$ cat src/rtl/input_mapper_if.sv
// Serial-bit input and decoded-frame output handshake bundle for input_mapper.
// master = bit source / frame consumer side, slave = the mapper itself.
interface input_mapper_if #(
  parameter int CNT_W = 16
) ();
  logic             bit_in;
  logic             bit_valid;
  logic             bit_ready;
  logic [2:0]       m_Imin_1;
  logic [2:0]       m_Qmin_1;
  logic [2:0]       m_Imin_2;
  logic [2:0]       m_Qmin_2;
  logic [4:0]       q_min;
  logic             out_valid;
  logic             out_ready;
  logic [CNT_W-1:0] frame_cnt;

  modport master (
    output bit_in, bit_valid, out_ready,
    input  bit_ready, m_Imin_1, m_Qmin_1, m_Imin_2, m_Qmin_2, q_min,
           out_valid, frame_cnt
  );

  modport slave (
    input  bit_in, bit_valid, out_ready,
    output bit_ready, m_Imin_1, m_Qmin_1, m_Imin_2, m_Qmin_2, q_min,
           out_valid, frame_cnt
  );
endinterface

$ cat src/rtl/input_mapper.sv
// Collects 12-bit serial frames (8 index bits + 4 group bits, MSB first) and
// decodes them into four Bv indices and a group index behind a one-deep output slot.
//
//   state     | meaning
//   S_COLLECT | shifting in frame bits, bit_ready=1
//   S_FULL    | 12 bits held, waiting for the output slot to free up
module input_mapper #(
  parameter int FRAME_BITS = 12,
  parameter int CNT_W      = 16
) (
  input logic          clk,
  input logic          rst_n,
  input logic          flush,
  input_mapper_if.slave bus
);

  localparam int BC_W = $clog2(FRAME_BITS + 1);

  typedef enum logic {
    S_COLLECT,
    S_FULL
  } state_t;

  state_t                state;
  logic [BC_W-1:0]       bit_cnt;
  logic [FRAME_BITS-1:0] shreg;
  logic [CNT_W-1:0]      frame_cnt_q;

  // Inverse Bv map; note the Gray-style ordering of 11 and 10.
  function automatic logic [2:0] bv_inv(input logic [1:0] p);
    logic [2:0] v;
    case (p)
      2'b00:   v = 3'd1;
      2'b01:   v = 3'd2;
      2'b11:   v = 3'd3;
      default: v = 3'd4;
    endcase
    return v;
  endfunction

  logic consume;
  logic slot_free;
  assign consume   = bus.out_valid & bus.out_ready;
  assign slot_free = ~bus.out_valid | bus.out_ready;

  assign bus.frame_cnt = frame_cnt_q;

  always_ff @(posedge clk or negedge rst_n) begin
    if (!rst_n) begin
      state         <= S_COLLECT;
      bit_cnt       <= '0;
      shreg         <= '0;
      frame_cnt_q   <= '0;
      bus.bit_ready <= 1'b1;
      bus.out_valid <= 1'b0;
      bus.m_Imin_1  <= '0;
      bus.m_Qmin_1  <= '0;
      bus.m_Imin_2  <= '0;
      bus.m_Qmin_2  <= '0;
      bus.q_min     <= '0;
    end else if (flush) begin
      // Anything accepted or consumed this cycle is dropped; the counter keeps its value.
      state         <= S_COLLECT;
      bit_cnt       <= '0;
      bus.bit_ready <= 1'b1;
      bus.out_valid <= 1'b0;
    end else begin
      if (consume) begin
        frame_cnt_q   <= frame_cnt_q + 1'b1;
        bus.out_valid <= 1'b0;
      end

      case (state)
        S_COLLECT: begin
          if (bus.bit_valid) begin
            shreg <= {shreg[FRAME_BITS-2:0], bus.bit_in};
            if (bit_cnt == BC_W'(FRAME_BITS - 1)) begin
              bit_cnt       <= BC_W'(FRAME_BITS);
              state         <= S_FULL;
              bus.bit_ready <= 1'b0;
            end else begin
              bit_cnt <= bit_cnt + 1'b1;
            end
          end
        end

        S_FULL: begin
          // Loading overrides the clear from a same-cycle consume.
          if (slot_free) begin
            bus.m_Imin_1  <= bv_inv(shreg[11:10]);
            bus.m_Qmin_1  <= bv_inv(shreg[9:8]);
            bus.m_Imin_2  <= bv_inv(shreg[7:6]);
            bus.m_Qmin_2  <= bv_inv(shreg[5:4]);
            bus.q_min     <= {1'b0, shreg[3:0]} + 5'd1;
            bus.out_valid <= 1'b1;
            bit_cnt       <= '0;
            state         <= S_COLLECT;
            bus.bit_ready <= 1'b1;
          end
        end

        default: begin
          state         <= S_COLLECT;
          bit_cnt       <= '0;
          bus.bit_ready <= 1'b1;
        end
      endcase
    end
  end

endmodule

$ cat src/flat_wrapper.sv
// flat-port wrapper written by rule: the top's interface ports become plain ports
module input_mapper_flat 
#(
  parameter int FRAME_BITS = 12,
  parameter int CNT_W      = 16
)
  (clk, rst_n, flush, bus_bit_in, bus_bit_valid, bus_out_ready, bus_bit_ready, bus_m_Imin_1, bus_m_Qmin_1, bus_m_Imin_2, bus_m_Qmin_2, bus_q_min, bus_out_valid, bus_frame_cnt);
  input_mapper_if #(.CNT_W(CNT_W)) bus_i ();
  input logic clk;
  input logic rst_n;
  input logic flush;
  input wire logic [$bits(bus_i.bit_in)-1:0] bus_bit_in;
  input wire logic [$bits(bus_i.bit_valid)-1:0] bus_bit_valid;
  input wire logic [$bits(bus_i.out_ready)-1:0] bus_out_ready;
  output wire logic [$bits(bus_i.bit_ready)-1:0] bus_bit_ready;
  output wire logic [$bits(bus_i.m_Imin_1)-1:0] bus_m_Imin_1;
  output wire logic [$bits(bus_i.m_Qmin_1)-1:0] bus_m_Qmin_1;
  output wire logic [$bits(bus_i.m_Imin_2)-1:0] bus_m_Imin_2;
  output wire logic [$bits(bus_i.m_Qmin_2)-1:0] bus_m_Qmin_2;
  output wire logic [$bits(bus_i.q_min)-1:0] bus_q_min;
  output wire logic [$bits(bus_i.out_valid)-1:0] bus_out_valid;
  output wire logic [$bits(bus_i.frame_cnt)-1:0] bus_frame_cnt;
  assign bus_i.bit_in = bus_bit_in;
  assign bus_i.bit_valid = bus_bit_valid;
  assign bus_i.out_ready = bus_out_ready;
  assign bus_bit_ready = bus_i.bit_ready;
  assign bus_m_Imin_1 = bus_i.m_Imin_1;
  assign bus_m_Qmin_1 = bus_i.m_Qmin_1;
  assign bus_m_Imin_2 = bus_i.m_Imin_2;
  assign bus_m_Qmin_2 = bus_i.m_Qmin_2;
  assign bus_q_min = bus_i.q_min;
  assign bus_out_valid = bus_i.out_valid;
  assign bus_frame_cnt = bus_i.frame_cnt;
  input_mapper #(.FRAME_BITS(FRAME_BITS), .CNT_W(CNT_W)) u_core (.clk(clk), .rst_n(rst_n), .flush(flush), .bus(bus_i));
endmodule
$ cat config.mk
export PLATFORM = ihp-sg13g2
export DESIGN_NAME = input_mapper_flat
export DESIGN_NICKNAME = d
export VERILOG_FILES = /design/src/rtl/input_mapper_if.sv /design/src/rtl/input_mapper.sv /design/src/flat_wrapper.sv
export SDC_FILE = /design/constraint.sdc
export NUM_CORES = 1
export LEC_CHECK = 0
export ABC_AREA = 1
export BUFFER_PORTS_ARGS = -buffer_cell sg13g2_buf_2
export CAP_MARGIN = 20
export CORE_UTILIZATION = 40
export DETAILED_ROUTE_END_ITERATION = 10
export SLEW_MARGIN = 20
export SYNTH_ARGS = -nofsm -noshare
export SYNTH_HDL_FRONTEND = slang
export SYNTH_SLANG_ARGS = --single-unit
$ cat constraint.sdc
create_clock -name clk -period 1.9 [get_ports clk]
set_clock_uncertainty 0.2 [all_clocks]
set_input_delay 0.285 -clock clk [delete_from_list [all_inputs] [get_ports clk]]
set_output_delay 0.285 -clock clk [all_outputs]
set_load 0.05 [all_outputs]
==> results.sh, run 1 <==
export IMPL_worst_pin_slew_ns=0.266
export IMPL_grt_pass1_wl_um=9650
export IMPL_syn_avg_cell_area_um2=18.1
export IMPL_status="completed"
export IMPL_syn_to_final_growth_pct=15.3
export IMPL_grt_usage_pct=4.75
export IMPL_antenna_found_initial=0
export IMPL_cp_buffers_inverters=0
export IMPL_critPathCaptureType="register"
export IMPL_period_share_pct=86.0
export IMPL_path_common_cell="nand3_1"
export IMPL_multiInputGateArea_um2=1230
export IMPL_clk_path_buf_depth=2
export IMPL_hold_class="in -> reg"
export IMPL_drc_errors=0
export IMPL_critPathSlowestCell="dfrbpq_1"
export IMPL_fp_dieW_um=135
export IMPL_die_area_um2=18300
export IMPL_period_minus_slack_ns=1.63
export IMPL_drv_fanout=0
export IMPL_maxSlewHeadroom_pct=89.4
export IMPL_taps=0
export IMPL_p_leak_nw=342
export IMPL_cts_sinks=52
export IMPL_ant_nets=0
export IMPL_slew_viol_final=0
export IMPL_cp_top_family="simple AND/OR/NAND/NOR gates"
export IMPL_nets=291
export IMPL_path_clk_slew_ns=0.05
export IMPL_routed_wl_um=5890
export IMPL_synth_top_area_share_pct=63.5
export IMPL_syn_area_um2=4010
export IMPL_drtPass1Iterations=4
export IMPL_cts_buffers=9
export IMPL_dp_hpwl_um=4630
export IMPL_syn_nets=228
export IMPL_area_sequential_um2=2550
export IMPL_grt_setup_unrepaired="no"
export IMPL_grt_ovfl_total=0
export IMPL_fp_row_count=26
export IMPL_ys_seq_area_share_pct=63.5
export IMPL_ios=41
export IMPL_cpPeakStageDelay_ns=0.20
export IMPL_netlist_instances=222
export IMPL_final_critical_path_setup_slack_ns=0.266
export IMPL_final_layout_size_suffix_gt1_share_pct=19.9
export IMPL_critPathKind="reg -> reg"
export IMPL_grt_pass1_vias=1635
export IMPL_core_area_um2=9810
export IMPL_ir_drop_v=0.00337
export IMPL_setup_tns_final_ns=0
export IMPL_grt_max_degree=9
export IMPL_critical_path_cell_chain="nand3_1 > nor3_2 > nand3_1 > nor2b_2 > nand3_1 > nor2_2 > nand2_2 > nor2b_2 > nand2_2 > xnor2_1"
export IMPL_synth_top_cell_by_area="dfrbpq_1"
export IMPL_fmax_mhz=612
export IMPL_worst_setup_path_start_kind="register"
export IMPL_die_h_um=135
export IMPL_place_congestion=0.469
export IMPL_htree_num_levels=3
export IMPL_power_density_nw_per_um2=464
export IMPL_final_common_cell="dfrbpq_1"
export IMPL_drtIter0Drc=119
export IMPL_dp_slack_ns=0.0751
export IMPL_ys_ff_latch=52
export IMPL_cts_root_buffer_cell="buf_4"
export IMPL_vias_per_cell=5.52
export IMPL_synthTopCellsByArea="dfrbpq_1, a21oi_1, inv_1, o21ai_1, nand2_1"
export IMPL_setup_viol=0
export IMPL_wl_per_cell_um=20.5
export IMPL_cts_tree="built"
export IMPL_finalHoldViolCount=0
export IMPL_post_route_util_pct=47.1
export IMPL_layout_common_cells="dfrbpq_1, buf_2, inv_1"
export IMPL_crit_arrival_ns=1.55
export IMPL_cap_violations=0
export IMPL_cp_max_fo=3
export IMPL_ys_types=22
export IMPL_ys_warn_count=1
export IMPL_fillCellCount=592
export IMPL_worstPathRequired_ns=1.82
export IMPL_start_util_pct=40.9
export IMPL_via_count=1585
export IMPL_clk_latency_ns=0.23
export IMPL_port_buffers=40
export IMPL_antenna_cells=0
worst reg2reg max path, stage by stage (launching register included):
cell and delay [ns]:
dfrbpq_1 0.20, nand3_1 0.17, nor3_2 0.15, nand3_1 0.13, nor2b_2 0.10, nand3_1 0.17, nor2_2 0.11, nand2_2 0.08
nor2b_2 0.08, nand2_2 0.05, xnor2_1 0.08
worst paths after layout:
check,startpoint,end,slack [ns],cells past startpoint
max,u_core.bus.out_valid,u_core.bus.frame_cnt[12],0.27,10
min,bus_bit_in,u_core.shreg[0],0.04,3
max reg2reg,u_core.bus.out_valid,u_core.bus.frame_cnt[12],0.27,10
min reg2reg,u_core.bus.frame_cnt[15],u_core.bus.frame_cnt[15],0.08,1
max in group asynchronous,rst_n,u_core.bus.frame_cnt[6],0.97,3
min in group asynchronous,rst_n,u_core.bus.frame_cnt[14],0.08,1
final cells by class:
cell class / count / share of cell area [%]
flip-flops and latches: 52 / 55.1
inverters: 33 / 4.00
multi-input cells: 131 / 26.7
clock buffers: 9 / 2.83
clock inverters: 4 / 0.471
repair buffers: 58 / 10.9
per-stage QoR:
stage               hold WS, ns  area, um^2  total power [mW]  std cells
CTS                      0.0241        4620              2.16        287
global placement         0.0690        4450              1.75        273
floorplan                0.0609        4010              1.70        222
global route             0.0174        4620              2.22        287
detailed placement       0.0711        4450              1.76        273
finish                   0.0358        4620              2.15        287
Yosys cell counts, drive strengths merged:
cell	instances
dfrbpq	52
inv	33
a21oi	24
nand2	22
nor2	21
o21ai	17
nand3	13
xnor2	10
nor3	7
buf	6
nor2b	6
xor2	6
a21o	1
nand2b	1
nand3b	1
nand4	1
nor4	1
sequential cells by signal, summed over array words and instances, names as in the netlist:
name	count
u_core.bus.m_Qmin_1	3
u_core.bus.bit_ready	1
u_core.bus.m_Imin_2	3
u_core.bus.m_Imin_1	3
u_core.state	1
u_core.bus.out_valid	1
u_core.bus.frame_cnt	16
u_core.bus.q_min	5
u_core.bit_cnt	4
u_core.bus.m_Qmin_2	3
u_core.shreg	12
power breakdown:
group | switching, mW | internal [mW]
Clock | 0.228 | 0.181
Sequential | 0.0343 | 1.55
Combinational | 0.0977 | 0.0541
metal layers:
metal	vias to the layer above	wire length [um]	track usage, %
Metal1	882	-	-
Metal2	686	3310	12.4
Metal5	-	0	0
Metal3	17	2480	7.21
Metal4	0	103	0
kinds of logic (layout without fill, tap and decap cells):
group	count (synthesis)	count (layout)	synth area share (%)
AO/OA/AOI/OAI	42	42	9.59
AND/OR/NAND/NOR	73	73	15.4
XOR/XNOR	16	16	5.79
flip-flops	52	52	63.5
buffers and inverters	39	104	5.70
timing repair:
action                     in CTS  in global routing
hold endpoints to repair        1                  0
setup buffers                   0                  0
setup endpoints to repair       0                  0
gates resized for setup         0                  0
hold buffers                    1                  0
No activity file was read; power rests on OpenSTA's default activity.
==> inputs of run 2 (changes only) <==
PLACE_DENSITY = 0.66   (was not set)
==> run 2 against run 1 <==
Hold slack lost 0.018 ns. Non-clock buffer count is 1 higher. Via count decreased by 0.13%. Power grew 0.34%. Final cell count grew 0.35%. Utilization hardly changed. Largest power group unchanged.
==> results.sh, run 2 (synthesized netlist as in run 1, its figures left out) <==
export IMPL_multiInputGateArea_um2=1230
export IMPL_wl_per_cell_um=21.5
export IMPL_ios=41
export IMPL_final_area_um2=4620
export IMPL_cap_violations=0
export IMPL_critPathKind="reg -> reg"
export IMPL_grt_usage_pct=5.08
export IMPL_grt_setup_unrepaired="no"
export IMPL_cp_top_family="simple AND/OR/NAND/NOR gates"
export IMPL_port_buffers=40
export IMPL_wl_metal2_um=3550
export IMPL_setup_viol=0
export IMPL_nets=292
export IMPL_start_util_pct=40.9
export IMPL_p_leak_nw=342
export IMPL_area_sequential_um2=2550
export IMPL_fp_dieW_um=135
export IMPL_place_congestion=0.460
export IMPL_period_share_pct=88.5
export IMPL_path_clk_slew_ns=0.05
export IMPL_htree_num_levels=3
export IMPL_status="completed"
export IMPL_drv_fanout=0
export IMPL_finalPower_mw=2.15
export IMPL_largest_reg_flops=16
export IMPL_cp_max_fo=5
export IMPL_power_density_nw_per_um2=466
export IMPL_dr_wl_metal3_um=2610
export IMPL_final_critical_path_setup_slack_ns=0.219
export IMPL_post_cts_setup_buffer_count=0
export IMPL_worstPathRequired_ns=1.82
export IMPL_worst_pin_slew_ns=0.293
export IMPL_wl_metal4_um=27
export IMPL_fin_cells=288
export IMPL_setup_tns_final_ns=0
export IMPL_die_h_um=135
export IMPL_critPathCaptureType="register"
export IMPL_grt_ovfl_total=0
export IMPL_syn_to_final_growth_pct=15.2
export IMPL_via_count=1583
export IMPL_swShare_pct=17.1
export IMPL_p_switching_mw=0.369
export IMPL_combPwrFrac_pct=7.0
export IMPL_fmax_mhz=595
export IMPL_p_int_mw=1.78
export IMPL_clkPwrFrac_pct=19.4
export IMPL_dp_slack_ns=0.0758
export IMPL_cts_resized=0
export IMPL_routed_wl_um=6190
export IMPL_slew_viol_final=0
export IMPL_antenna_cells=0
export IMPL_highest_layer="Metal4"
export IMPL_cts_tree="built"
export IMPL_cp_buffers_inverters=0
export IMPL_cts_root_buffer_cell="buf_4"
export IMPL_die_area_um2=18300
export IMPL_maxSlewHeadroom_pct=88.3
export IMPL_drtPass1Iterations=4
export IMPL_taps=0
export IMPL_drtIter0Drc=94
export IMPL_cpPeakStageDelay_ns=0.23
export IMPL_clk_latency_ns=0.23
export IMPL_grt_pass1_wl_um=10100
export IMPL_finalHoldViolCount=0
export IMPL_dpl_instance_area_um2=4470
export IMPL_layout_common_cells="dfrbpq_1, buf_2, inv_1"
export IMPL_cts_buffers=9
export IMPL_placedCellCount=275
export IMPL_clk_path_buf_depth=2
export IMPL_post_route_util_pct=47.1
export IMPL_drc_errors=0
export IMPL_cts_sinks=52
export IMPL_timing_hold_ws_ns=0.0177
export IMPL_antenna_found_initial=0
export IMPL_period_minus_slack_ns=1.68
export IMPL_final_common_cell="dfrbpq_1"
export IMPL_worst_setup_path_start_kind="register"
export IMPL_hold_class="in -> reg"
export IMPL_critPathSlowestCell="dfrbpq_1"
export IMPL_grt_pass1_vias=1657
export IMPL_final_layout_size_suffix_gt1_share_pct=19.4
export IMPL_ir_drop_v=0.00250
export IMPL_ant_nets=0
export IMPL_vias_per_cell=5.50
export IMPL_hold_buffers=0
export IMPL_grt_max_degree=9
export IMPL_crit_arrival_ns=1.60
export IMPL_p_seq_share_pct=73.6
export IMPL_critical_path_cell_chain="nand2_1 > nor3_2 > nand3_1 > nor2b_2 > nand3_1 > nor2_2 > nand2_2 > nor2b_2 > nand2_2 > xnor2_1"
export IMPL_fp_row_count=26
export IMPL_dp_hpwl_um=4860
export IMPL_core_area_um2=9810
export IMPL_fillCellCount=591
-- run 2: cell types whose count changed in the layout (fill, tap and decap cells not counted) --
cell | previous run | this run
dlygate4sd3_1 | 1 | 0
buf_1 | 16 | 19
buf_2 | 41 | 40
-- run 2: layout make-up --
cell class              instances  share of cell area [%]
flip-flops and latches         52                    55.1
multi-input cells             131                    26.7
repair buffers                 59                    10.8
inverters                      33                    4.01
clock buffers                   9                    2.83
clock inverters                 4                   0.471
-- run 2: final timing paths --
path,slack (ns),endpoint,depth (start not counted),startpoint
worst max-delay path,0.22,u_core.bus.frame_cnt[12],10,u_core.bus.frame_cnt[0]
worst min-delay path,0.02,u_core.bus.out_valid,2,flush
worst max register to register,0.22,u_core.bus.frame_cnt[12],10,u_core.bus.frame_cnt[0]
worst min register to register,0.08,u_core.bus.frame_cnt[15],1,u_core.bus.frame_cnt[15]
max in group asynchronous,0.93,u_core.bus.bit_ready,3,rst_n
min in group asynchronous,0.03,u_core.bus.q_min[1],1,rst_n
-- run 2: power by group through the flow --
stage	Sequential, mW	Clock [mW]	Combinational, mW
CTS	1.58	0.433	0.153
detailed placement	1.61	0	0.152
global route	1.59	0.475	0.173
global placement	1.60	0	0.149
finish	1.59	0.418	0.151
floorplan	1.62	0	0.0792
-- run 2: worst register-to-register path, stage by stage (launching register included) --
cell,delay [ns]
dfrbpq_1,0.23
nand2_1,0.11
nor3_2,0.14
nand3_1,0.19
nor2b_2,0.11
nand3_1,0.17
nor2_2,0.11
nand2_2,0.08
nor2b_2,0.08
nand2_2,0.05
xnor2_1,0.09
-- run 2: metal layers --
layer	track usage [%]	vias up
Metal2	13.3	692
Metal5	0	-
Metal4	0	0
Metal1	-	883
Metal3	7.68	8
==> inputs of run 3 (changes only) <==
CTS_CLUSTER_SIZE = 5   (was not set)
PLACE_DENSITY = 0.7   (was 0.66)
==> run 3 against run 2 <==
Global-route usage fell by 0.23 points. Power decreased by 0.48%. Wire length decreased by 1.7%. Non-clock buffer count down 1. Utilization hardly changed. Sequential share of layout area is essentially flat. Largest power group unchanged.
==> results.sh, run 3 (synthesized netlist as in run 1, its figures left out) <==
export IMPL_status="completed"
export IMPL_vias_per_cell=5.42
export IMPL_drtPass1Iterations=4
export IMPL_die_area_um2=18300
export IMPL_grt_pass1_vias=1711
export IMPL_dp_slack_ns=0.0756
export IMPL_ant_nets=0
export IMPL_critPathCaptureType="register"
export IMPL_period_share_pct=86.1
export IMPL_post_route_util_pct=47.1
export IMPL_port_buffers=40
export IMPL_core_area_um2=9810
export IMPL_fp_row_count=26
export IMPL_period_minus_slack_ns=1.64
export IMPL_cts_sinks=52
export IMPL_fp_dieW_um=135
export IMPL_taps=0
export IMPL_grt_use_metal2_pct=12.6
export IMPL_grt_usage_pct=4.86
export IMPL_cts_root_buffer_cell="buf_4"
export IMPL_final_layout_size_suffix_gt1_share_pct=19.9
export IMPL_hold_class="in -> reg"
export IMPL_dp_hpwl_um=4730
export IMPL_ir_drop_v=0.00499
export IMPL_largest_reg_flops=16
export IMPL_antenna_found_initial=0
export IMPL_p_leak_nw=345
export IMPL_power_density_nw_per_um2=464
export IMPL_cts_tree="built"
export IMPL_r2r_slack_ns=0.26
export IMPL_worst_setup_path_start_kind="register"
export IMPL_cts_buffers=9
export IMPL_ios=41
export IMPL_worstPathRequired_ns=1.82
export IMPL_finalHoldViolCount=0
export IMPL_final_common_cell="dfrbpq_1"
export IMPL_cap_violations=0
export IMPL_worst_pin_slew_ns=0.229
export IMPL_rr_worst_depth=10
export IMPL_setup_tns_final_ns=0
export IMPL_nets=291
export IMPL_drc_errors=0
export IMPL_r2r_end="u_core.bus.frame_cnt[12]"
export IMPL_grt_ovfl_total=0
export IMPL_cp_endpoint="u_core.bus.frame_cnt[12]"
export IMPL_drv_fanout=0
export IMPL_grt_metal4_usage_pct=0
export IMPL_path_clk_slew_ns=0.05
export IMPL_start_util_pct=40.9
export IMPL_setup_viol=0
export IMPL_placedCellCount=273
export IMPL_syn_to_final_growth_pct=15.3
export IMPL_wl_per_cell_um=21.2
export IMPL_grt_max_degree=9
export IMPL_maxSlewHeadroom_pct=90.9
export IMPL_via_count=1556
export IMPL_antenna_cells=0
export IMPL_fmax_mhz=612
export IMPL_fin_cells=287
export IMPL_critPathKind="reg -> reg"
export IMPL_clk_path_buf_depth=2
export IMPL_layout_common_cells="dfrbpq_1, buf_2, inv_1"
export IMPL_slew_viol_final=0
export IMPL_place_congestion=0.460
export IMPL_htree_num_levels=3
export IMPL_crit_path_start="u_core.bus.out_valid"
export IMPL_routed_wl_um=6090
export IMPL_final_critical_path_setup_slack_ns=0.265
export IMPL_cp_max_fo=3
export IMPL_top_usage_layer="Metal2"
export IMPL_die_h_um=135
export IMPL_clk_latency_ns=0.23
export IMPL_r2r_start="u_core.bus.out_valid"
export IMPL_metal3_usage_pct=7.42
export IMPL_grt_pass1_wl_um=9900
export IMPL_crit_arrival_ns=1.55
export IMPL_grt_setup_unrepaired="no"
export IMPL_drtIter0Drc=63
## run 3: cell types whose count changed in the layout (fill, tap and decap cells not counted)
cell           change
buf_1              -3
buf_2              +1
dlygate4sd3_1      +1
## run 3: report_power, final
| part | total (mW) | internal (mW) | switching, mW |
|---|---|---|---|
| sequential | 1.59 | 1.55 | 0.0346 |
| clock | 0.407 | 0.181 | 0.225 |
| combinational | 0.151 | 0.0541 | 0.0970 |
| total | 2.14 | 1.79 | 0.357 |
## run 3: how the worst min path moves through the flow
stage	start	to	slack, ns	cells after the start
floorplan	u_core.shreg[0]	u_core.bus.q_min[0]	0.06	1
global placement	u_core.shreg[0]	u_core.bus.q_min[0]	0.07	1
detailed placement	u_core.shreg[0]	u_core.bus.q_min[0]	0.07	1
CTS	bus_bit_in	u_core.shreg[0]	0.03	3
global route	bus_bit_in	u_core.shreg[0]	0.02	3
finish	bus_bit_in	u_core.shreg[0]	0.03	3
## run 3: layer usage
metal | part of all wire (%) | routed length, um
Metal3 | 41 | 2520
Metal5 | 0 | 0
Metal2 | 58 | 3530
Metal4 | 0.54 | 33
## run 3: what timing repair did
item,CTS,global route
setup buffers,0,0
resized for setup,0,0
hold buffers,1,0
hold endpoints to repair,1,0
## run 3: worst max-delay path, cell delays in order, from the launching register on
cell and delay (ns):
dfrbpq_1 0.20, nand3_1 0.16, nor3_2 0.14, nand3_1 0.19, nor2b_2 0.11, nand3_1 0.12, nor2_2 0.10, nand2_2 0.08
nor2b_2 0.08, nand2_2 0.06, xnor2_1 0.09
## run 3: cell type report
class                   instances  area, um^2
clock inverters                 4        21.8
clock buffers                   9         131
flip-flops and latches         52        2550
fillers                       576        5190
multi-input cells             131        1230
inverters                      33         185
repair buffers                 58         504
## run 3: through the flow
step | instance area [um^2] | hold slack (ns) | total power, mW
detailed placement | 4450 | 0.0743 | 1.76
CTS | 4620 | 0.0287 | 2.16
global route | 4620 | 0.0180 | 2.23
finish | 4620 | 0.0342 | 2.14
floorplan | 4010 | 0.0609 | 1.70
global placement | 4450 | 0.0686 | 1.75
